===== src/rtl/hazard_pkg.sv =====
// Shared encodings for the pipeline hazard controller: forward selects,
// multi-cycle FSM state type and counter widths.
package hazard_pkg;

   localparam logic [1:0] FWD_RF = 2'b00;
   localparam logic [1:0] FWD_W  = 2'b01;
   localparam logic [1:0] FWD_M  = 2'b10;

   localparam int MC_CNT_W   = 8;
   localparam int PERF_CNT_W = 32;

   typedef logic [1:0] mc_state_t;

   localparam mc_state_t MC_IDLE = 2'd0;
   localparam mc_state_t MC_BUSY = 2'd1;
   localparam mc_state_t MC_DONE = 2'd2;

   // Memory stage wins over writeback; the PC is never forwarded.
   function automatic logic [1:0] fwd_sel(input logic hit_m,
                                          input logic hit_w,
                                          input logic is_pc);
      if (is_pc)      return FWD_RF;
      else if (hit_m) return FWD_M;
      else if (hit_w) return FWD_W;
      else            return FWD_RF;
   endfunction

endpackage


===== src/rtl/mc_stall_ctrl.sv =====
// Multi-cycle MUL/DIV sequencer: holds the pipeline for exactly LAT cycles
// and flags the single result-valid cycle.
//
//   state   | meaning
//   --------+-----------------------------------------------
//   IDLE    | no op in flight; a StartE without branch launches one
//   BUSY    | op executing, cnt counts down to 1
//   DONE    | result valid this cycle, StartE of same op ignored
module mc_stall_ctrl
   import hazard_pkg::*;
#(
   parameter int MUL_LAT = 3,
   parameter int DIV_LAT = 16
) (
   input  logic CLK,
   input  logic RESETn,
   input  logic StartE,
   input  logic McOpE,
   input  logic PCSrcE,
   output logic McStall,
   output logic McBusy,
   output logic McDoneE
);

   localparam logic [MC_CNT_W-1:0] MUL_CNT0 = MC_CNT_W'(MUL_LAT - 1);
   localparam logic [MC_CNT_W-1:0] DIV_CNT0 = MC_CNT_W'(DIV_LAT - 1);

   mc_state_t             state_q, state_d;
   logic [MC_CNT_W-1:0]   cnt_q, cnt_d;
   logic                  launch;
   logic                  lat_multi;

   assign launch    = (state_q == MC_IDLE) & StartE & ~PCSrcE;
   assign lat_multi = McOpE ? (DIV_LAT > 1) : (MUL_LAT > 1);

   always_comb begin
      state_d = state_q;
      cnt_d   = cnt_q;
      case (state_q)
         MC_IDLE: begin
            if (launch) begin
               cnt_d   = McOpE ? DIV_CNT0 : MUL_CNT0;
               state_d = lat_multi ? MC_BUSY : MC_DONE;
            end
         end
         MC_BUSY: begin
            cnt_d = cnt_q - {{(MC_CNT_W-1){1'b0}}, 1'b1};
            if (cnt_q == {{(MC_CNT_W-1){1'b0}}, 1'b1}) state_d = MC_DONE;
         end
         MC_DONE: state_d = MC_IDLE;
         default: begin
            state_d = MC_IDLE;
            cnt_d   = '0;
         end
      endcase
   end

   always_ff @(posedge CLK or negedge RESETn) begin
      if (!RESETn) begin
         state_q <= MC_IDLE;
         cnt_q   <= '0;
      end else begin
         state_q <= state_d;
         cnt_q   <= cnt_d;
      end
   end

   assign McStall = launch | (state_q == MC_BUSY);
   assign McBusy  = (state_q != MC_IDLE);
   assign McDoneE = (state_q == MC_DONE);

endmodule


===== src/rtl/hazard_mc.sv =====
// Pipeline hazard unit: operand forwarding, load-use and multi-cycle stalls,
// branch flushes. Define HAZARD_MC_PERF_EN to add stall/flush counters.
module hazard_mc
   import hazard_pkg::*;
#(
   parameter int RAW     = 4,
   parameter int PC_IDX  = 15,
   parameter int MUL_LAT = 3,
   parameter int DIV_LAT = 16
) (
   input  logic           CLK,
   input  logic           RESETn,
   input  logic [RAW-1:0] RA1D,
   input  logic [RAW-1:0] RA2D,
   input  logic [RAW-1:0] RA1E,
   input  logic [RAW-1:0] RA2E,
   input  logic [RAW-1:0] WA3E,
   input  logic           MemtoRegE,
   input  logic           RegWriteE,
   input  logic           PCSrcE,
   input  logic           StartE,
   input  logic           McOpE,
   input  logic [RAW-1:0] WA3M,
   input  logic [RAW-1:0] RA2M,
   input  logic           RegWriteM,
   input  logic           MemWriteM,
   input  logic [RAW-1:0] WA3W,
   input  logic           RegWriteW,
   input  logic           MemtoRegW,
   output logic [1:0]     ForwardAE,
   output logic [1:0]     ForwardBE,
   output logic           ForwardM,
   output logic           StallF,
   output logic           StallD,
   output logic           StallE,
   output logic           FlushD,
   output logic           FlushE,
   output logic           FlushM,
   output logic           McBusy,
`ifdef HAZARD_MC_PERF_EN
   output logic [PERF_CNT_W-1:0] StallCnt,
   output logic [PERF_CNT_W-1:0] FlushCnt,
`endif
   output logic           McDoneE
);

   localparam logic [RAW-1:0] PC_A = RAW'(PC_IDX);

   logic ld_stall;
   logic mc_stall;

   assign ForwardAE = fwd_sel((RA1E == WA3M) & RegWriteM,
                              (RA1E == WA3W) & RegWriteW,
                              (RA1E == PC_A));
   assign ForwardBE = fwd_sel((RA2E == WA3M) & RegWriteM,
                              (RA2E == WA3W) & RegWriteW,
                              (RA2E == PC_A));

   assign ForwardM = (RA2M == WA3W) & MemWriteM & MemtoRegW & RegWriteW
                     & (RA2M != PC_A);

   assign ld_stall = ((RA1D == WA3E) | (RA2D == WA3E)) & MemtoRegE & RegWriteE;

   mc_stall_ctrl #(
      .MUL_LAT (MUL_LAT),
      .DIV_LAT (DIV_LAT)
   ) u_mc (
      .CLK     (CLK),
      .RESETn  (RESETn),
      .StartE  (StartE),
      .McOpE   (McOpE),
      .PCSrcE  (PCSrcE),
      .McStall (mc_stall),
      .McBusy  (McBusy),
      .McDoneE (McDoneE)
   );

   assign StallF = ld_stall | mc_stall;
   assign StallD = ld_stall | mc_stall;
   assign StallE = mc_stall;
   assign FlushM = mc_stall;
   assign FlushD = PCSrcE;
   // A stalled multi-cycle op must stay in E, so the load-use bubble yields.
   assign FlushE = PCSrcE | (ld_stall & ~mc_stall);

`ifdef HAZARD_MC_PERF_EN
   logic [PERF_CNT_W-1:0] stall_cnt_q, flush_cnt_q;

   always_ff @(posedge CLK or negedge RESETn) begin
      if (!RESETn) begin
         stall_cnt_q <= '0;
         flush_cnt_q <= '0;
      end else begin
         if (StallD) stall_cnt_q <= stall_cnt_q + {{(PERF_CNT_W-1){1'b0}}, 1'b1};
         if (FlushE) flush_cnt_q <= flush_cnt_q + {{(PERF_CNT_W-1){1'b0}}, 1'b1};
      end
   end

   assign StallCnt = stall_cnt_q;
   assign FlushCnt = flush_cnt_q;
`endif

endmodule


===== config.mk =====
export PLATFORM = ihp-sg13g2
export DESIGN_NAME = hazard_mc
export DESIGN_NICKNAME = d
export VERILOG_FILES = /design/src/rtl/hazard_pkg.sv /design/src/rtl/mc_stall_ctrl.sv /design/src/rtl/hazard_mc.sv
export SDC_FILE = /design/constraint.sdc
export NUM_CORES = 1
export LEC_CHECK = 0
export BUFFER_PORTS_ARGS = -buffer_cell sg13g2_buf_2
export CAP_MARGIN = 15
export CORE_AREA = 20 20 83 86
export CTS_BUF_LIST = sg13g2_buf_2 sg13g2_buf_4 sg13g2_buf_8
export CTS_CLUSTER_SIZE = 6
export DETAILED_ROUTE_END_ITERATION = 10
export DIE_AREA = 0 0 103 106
export PLACE_DENSITY = 0.82
export REMOVE_ABC_BUFFERS = 1
export SYNTH_ARGS = -nofsm -noshare
export SYNTH_HDL_FRONTEND = slang
export SYNTH_SLANG_ARGS = --single-unit

===== constraint.sdc =====
create_clock -name CLK -period 0.8 [get_ports CLK]
set_input_delay 0.04 -clock CLK [delete_from_list [all_inputs] [get_ports CLK]]
set_output_delay 0.04 -clock CLK [all_outputs]
set_load 0.05 [all_outputs]

==> impl_metrics.toml, run 1 <==
[status]
outcome = "complete, but fails checks"
violations = "setup timing"

[setup_path]
crit_chain = "buf_8, o21ai_1, buf_2, o21ai_1, buf_4"
critical_path.max_fanout = 3
critical_path_required_ps = 760
worstReg2RegEnd = "u_mc.cnt_q[2]"
cp_slowest_cell = "dfrbpq_2"
max_stage_delay_ps = 210
start_kind = "register"
crit_path_frequent_cell = "o21ai_1"
worst-path-buf-inv = 3
arrival_ps = 890
reg2reg_slack_ps = -130
worst-setup-path-type = "reg -> out"
end_kind = "output port"
rr_startpoint = "u_mc.state_q[0]"
r2r_cells = 7
critical-path-top-delay-family = "buffers and inverters"

[finish]
instances_no_fill = 222
nNetsFinal = 267
area_growth_pct = 65.0
drive_gt1_share_pct = 45.5
antenna_cells = 0
final_area_um2 = 2780
final_util_pct = 73.6

[timing]
slew_headroom_pct = 93.2
fin_skew_ps = 1.07
finalCritPeriodShare_pct = 117
slew_viol_final = 0
rsz0062_at_grt = "true"
hold_viol = 0
drv_fanout = 0
post-route-min-period_ps = 933
fmax_mhz = 1070
worstMarginPinSlew_ps = 170
finalSetupViolations = 16
setup_ws_ps = -133

[logic_synthesis]
synthFlopType = "dfrbpq_1"
post_synth.cell_area_avg_um2 = 13.2
synth.area.top_cells = "dfrbpq_1 29%, xor2_1 14%, o21ai_1 8.6%, xnor2_1 6.0%, nand3_1 4.8%"
yosysWarnings = 1
syn_area_um2 = 1680
synth_cells = 128
ys_ff_latch = 10
netlist.area_leader.share_pct = 29.1
ys_seq_area_share_pct = 29.1
ys_types = 24
synth_top_area_cell = "dfrbpq_1"
ys_top_cells_by_count = "16 x o21ai_1, 16 x xor2_1, 10 x dfrbpq_1"

[floorplanning]
die_h_um = 106
rows = 16
io_pins = 56
start_util_pct = 44.6
nWellTaps = 0
die_w_um = 103
die_area_um2 = 10900
coreArea_um2 = 3770

[placement]
postPlaceCellArea_um2 = 2340
io_buffers = 55
place_congestion = 0.600
hpwl_um = 4490
dp_cells = 205

[route]
drc = 0
dr.pass1.iters = 4
drt_iter0_drc = 117
drt-metal2-wl_um = 3420
drt.antenna.violating_nets = 0
via_per_inst = 5.84
wl_metal3_um = 2020
via_count = 1296
metal4_length_um = 386
drt-total-wl_um = 5820
post_drt_wl_per_cell_um = 26.2

[clock_tree]
clk_pin_slew_worst_paths_ps = 60
cts_max_level = 1
clock_latency_ps = 160
numCtsBuffers = 3
clockBufferDepth = 2
root_buffer = "buf_2"
cts_tree = "built"
holdBufCountCts = 0
cts_num_sinks = 10

[global_route]
grt_start_max_net_pins = 7
grt_overflow = 0
grt_pass1_wl_um = 8210
antenna_found_initial = 0
grt_pass1_vias = 1202
grtUsageTotal_pct = 6.97

[flow_run]
drv_cap = 0

[power]
power.total_w = 0.00309
p_leak_nw = 89.0
pwr_density_cell_nw_per_um2 = 1110
ir_drop_mv = 18.4

[min_path]
hold_path_class = "in -> async"
[placed cells by master, fill, tap and decap left out, types with 2 or more instances in the layout]
cell,synthesis,layout
inv_1,6,4
nor4_1,5,3
buf_4,0,6
nor4_2,1,3
or2_1,3,3
nor3_1,5,2
nor2b_1,4,2
nand3_1,9,9
nand2b_1,5,5
buf_1,3,23
xor2_1,16,16
a21oi_2,1,4
dfrbpq_1,10,7
and2_1,5,4
o21ai_1,16,16
nand2_1,6,5
nand4_1,4,4
nor3_2,0,3
inv_2,0,2
buf_8,0,10
xnor2_1,7,7
buf_2,1,59
nor2_1,9,4
dfrbpq_2,0,3
nor2_2,0,5
nor2b_2,1,3
a21oi_1,8,5
[flip-flops by register name (all words and copies together) (netlist names)]
register and flops:
u_mc.cnt_q 8, u_mc.state_q 2
[cell type report]
cell class / instances / area [um2]
multi-input combinational: 108 / 1220
inverter: 6 / 36.3
timing repair buffer: 95 / 998
fill: 159 / 996
clock buffer: 3 / 27.2
sequential: 10 / 495
[how the worst max path moves through the flow]
stage / from / to / slack (ps) / cells past startpoint
global placement: u_mc.cnt_q[1] / u_mc.cnt_q[6] / 5 / 4
CTS: u_mc.state_q[0] / FlushE / -110 / 5
detailed placement: RA2E[2] / ForwardBE[1] / -30 / 6
finish: u_mc.state_q[0] / StallF / -130 / 5
floorplan: WA3E[0] / StallD / -350 / 4
global route: u_mc.state_q[0] / FlushE / -180 / 5
[timing repair]
action	CTS	global route
resized for setup	25	30
endpoints found under the setup margin	15	20
setup buffers	12	3
pin swaps	3	12
[where the power goes]
group / total (W) / switching [W] / internal (W)
Sequential: 0.00110 / 0.000129 / 0.000967
Combinational: 0.00181 / 0.000944 / 0.000869
Clock: 0.000179 / 0.000104 / 0.0000747
Total: 0.00309 / 0.00118 / 0.00191
[through the flow]
| stage | worst slack (ps) | hold WS, ps | setup TNS [ps] |
|---|---|---|---|
| 2_1_floorplan | -349 | 80.0 | -849 |
| 3_3_place_gp | 5.25 | 273 | 0 |
| 3_5_place_dp | -27.6 | 274 | -136 |
| 4_1_cts | -114 | 106 | -676 |
| 5_1_grt | -179 | 101 | -2030 |
| 6_report | -133 | 99.5 | -1450 |
[logic make-up after synthesis]
kind of cell / share of synthesized area (%)
XOR/XNOR: 19.8
buffers and inverters: 3.77
AO/OA/AOI/OAI: 14.7
flip-flops: 29.1
AND/OR/NAND/NOR: 32.7
[layer usage]
metal   share of wire [%]  GRT usage (%)
Metal2                 59           20.7
Metal5                  0              0
Metal4                6.6          0.184
Metal3                 35           8.85
Power figures use the tool's default switching activity.
==> run 2: changes to the inputs <==
--- a/config.mk
+++ b/config.mk
@@ -17,3 +17,4 @@
 export SYNTH_ARGS = -nofsm -noshare
 export SYNTH_HDL_FRONTEND = slang
 export SYNTH_SLANG_ARGS = --single-unit
+export TNS_END_PERCENT = 20
==> impl_metrics.toml, run 2 (synthesized netlist as in run 1, its figures left out) <==
[status]
outcome = "complete, but fails checks"
violations = "setup timing"

[floorplanning]
die_h_um = 106
start_util_pct = 44.6
rows = 16
io_pins = 56
coreArea_um2 = 3770
die_w_um = 103
die_area_um2 = 10900
nWellTaps = 0

[route]
post_drt_wl_per_cell_um = 25.2
drt_iter0_drc = 135
drt.antenna.violating_nets = 0
dr.pass1.iters = 4
via_per_inst = 5.62
drc = 0
via_count = 1202
drt-total-wl_um = 5390

[setup_path]
r2r_cells = 6
worst-path-buf-inv = 2
rr_startpoint = "u_mc.state_q[0]"
startpoint = "u_mc.state_q[0]"
crit_path_frequent_cell = "o21ai_1"
end_kind = "output port"
cp_slowest_cell = "dfrbpq_2"
critical_path.max_fanout = 2
worstReg2RegEnd = "u_mc.cnt_q[7]"
critical_path_required_ps = 760
critical-path-top-delay-family = "buffers and inverters"
start_kind = "register"
arrival_ps = 900
crit_chain = "buf_2, o21ai_1, nand2b_1, o21ai_1, buf_4"
max_stage_delay_ps = 200
worst-setup-path-type = "reg -> out"
reg2reg_slack_ps = -90

[finish]
drive_gt1_share_pct = 38.8
largest_register_ffs = 8
area_growth_pct = 51.1
most-common-layout-cells = "60 x buf_2, 20 x buf_1, 16 x o21ai_1, 16 x xor2_1"
regMostFlops = "u_mc.cnt_q"
final_common_cell = "buf_2"
nNetsFinal = 259
final_util_pct = 67.4
antenna_cells = 0
top_regs = "u_mc.cnt_q x8, u_mc.state_q x2"

[timing]
setup_ws_ps = -138
slew_headroom_pct = 90.9
finalCritPeriodShare_pct = 117
drv_fanout = 0
holdWs_ps = 104
finalSetupViolations = 13
slew_viol_final = 0
setup_tns_ps = -1060
fmax_mhz = 1070
worstMarginPinSlew_ps = 228
rsz0062_at_grt = "true"
post-route-min-period_ps = 938
hold_viol = 0
fin_skew_ps = 2.28

[global_route]
grtUsageTotal_pct = 6.58
grt_pass1_vias = 1150
antenna_found_initial = 0
grt_overflow = 0
grt_start_max_net_pins = 8
grt_pass1_wl_um = 7750

[clock_tree]
clk_pin_slew_worst_paths_ps = 60
numCtsBuffers = 3
root_buffer = "buf_2"
holdBufCountCts = 0
cts_tree = "built"
clock_latency_ps = 160
clockBufferDepth = 2
cts_num_sinks = 10
cts_max_level = 1

[placement]
post-place-ws_ps = -27.6
hpwl_um = 4490
place_congestion = 0.600
io_buffers = 55

[power]
p_leak_nw = 94.9
ir_drop_mv = 10.8
pwr_density_cell_nw_per_um2 = 1040

[flow_run]
drv_cap = 0

[min_path]
hold_path_class = "in -> async"
==> run 2: cell count changes in the layout (fill, tap and decap cells not counted), moves of 3 or more <==
cell     before  now
buf_8        10    1
buf_1        23   20
a21oi_1       5    8
nor2_1        4    9
nor2_2        5    0
a21oi_2       4    1
buf_4         6    9
==> run 2: timing repair <==
action,in CTS,in global routing
setup endpoints to repair,15,19
pin swaps,1,9
gates resized for setup,14,15
setup buffers,3,3
==> run 2: area by class of cell <==
type / count / area (um2)
Clock buffer: 3 / 27.2
Fill cell: 190 / 1230
Sequential cell: 10 / 495
Multi-Input combinational cell: 108 / 1170
Timing Repair Buffer: 87 / 816
Inverter: 6 / 34.5
==> run 2: power by group <==
part | internal [W] | total (W) | switching (W)
clock | 0.0000746 | 0.000176 | 0.000101
combinational | 0.000591 | 0.00140 | 0.000809
sequential | 0.000966 | 0.00107 | 0.000102
total | 0.00163 | 0.00264 | 0.00101
==> run 2: how the worst max path moves through the flow <==
stage,end,slack [ps],cells past startpoint
6_report,FlushE,-140,5
5_1_grt,FlushE,-200,5
4_1_cts,FlushE,-110,5
3_5_place_dp,ForwardBE[1],-30,6
3_3_place_gp,u_mc.cnt_q[6],5,4
2_1_floorplan,StallD,-350,4
==> run 2: metal layers <==
layer   global-route usage, %  vias to the layer above  wire (um)
Metal1                      -                      622          -
Metal2                   19.6                      528       3190
Metal3                   8.33                       52       1880
Metal4                  0.184                        0        319
Metal5                      0                        -          0
==> run 2: stage by stage <==
| step | instance area, um2 | total power, W | cells |
|---|---|---|---|
| detailed placement | 2340 | 0.00229 | 205 |
| CTS | 2460 | 0.00256 | 211 |
| global route | 2540 | 0.00280 | 214 |
| floorplan | 1650 | 0.00177 | 124 |
| finish | 2540 | 0.00264 | 214 |
| global placement | 2340 | 0.00223 | 205 |
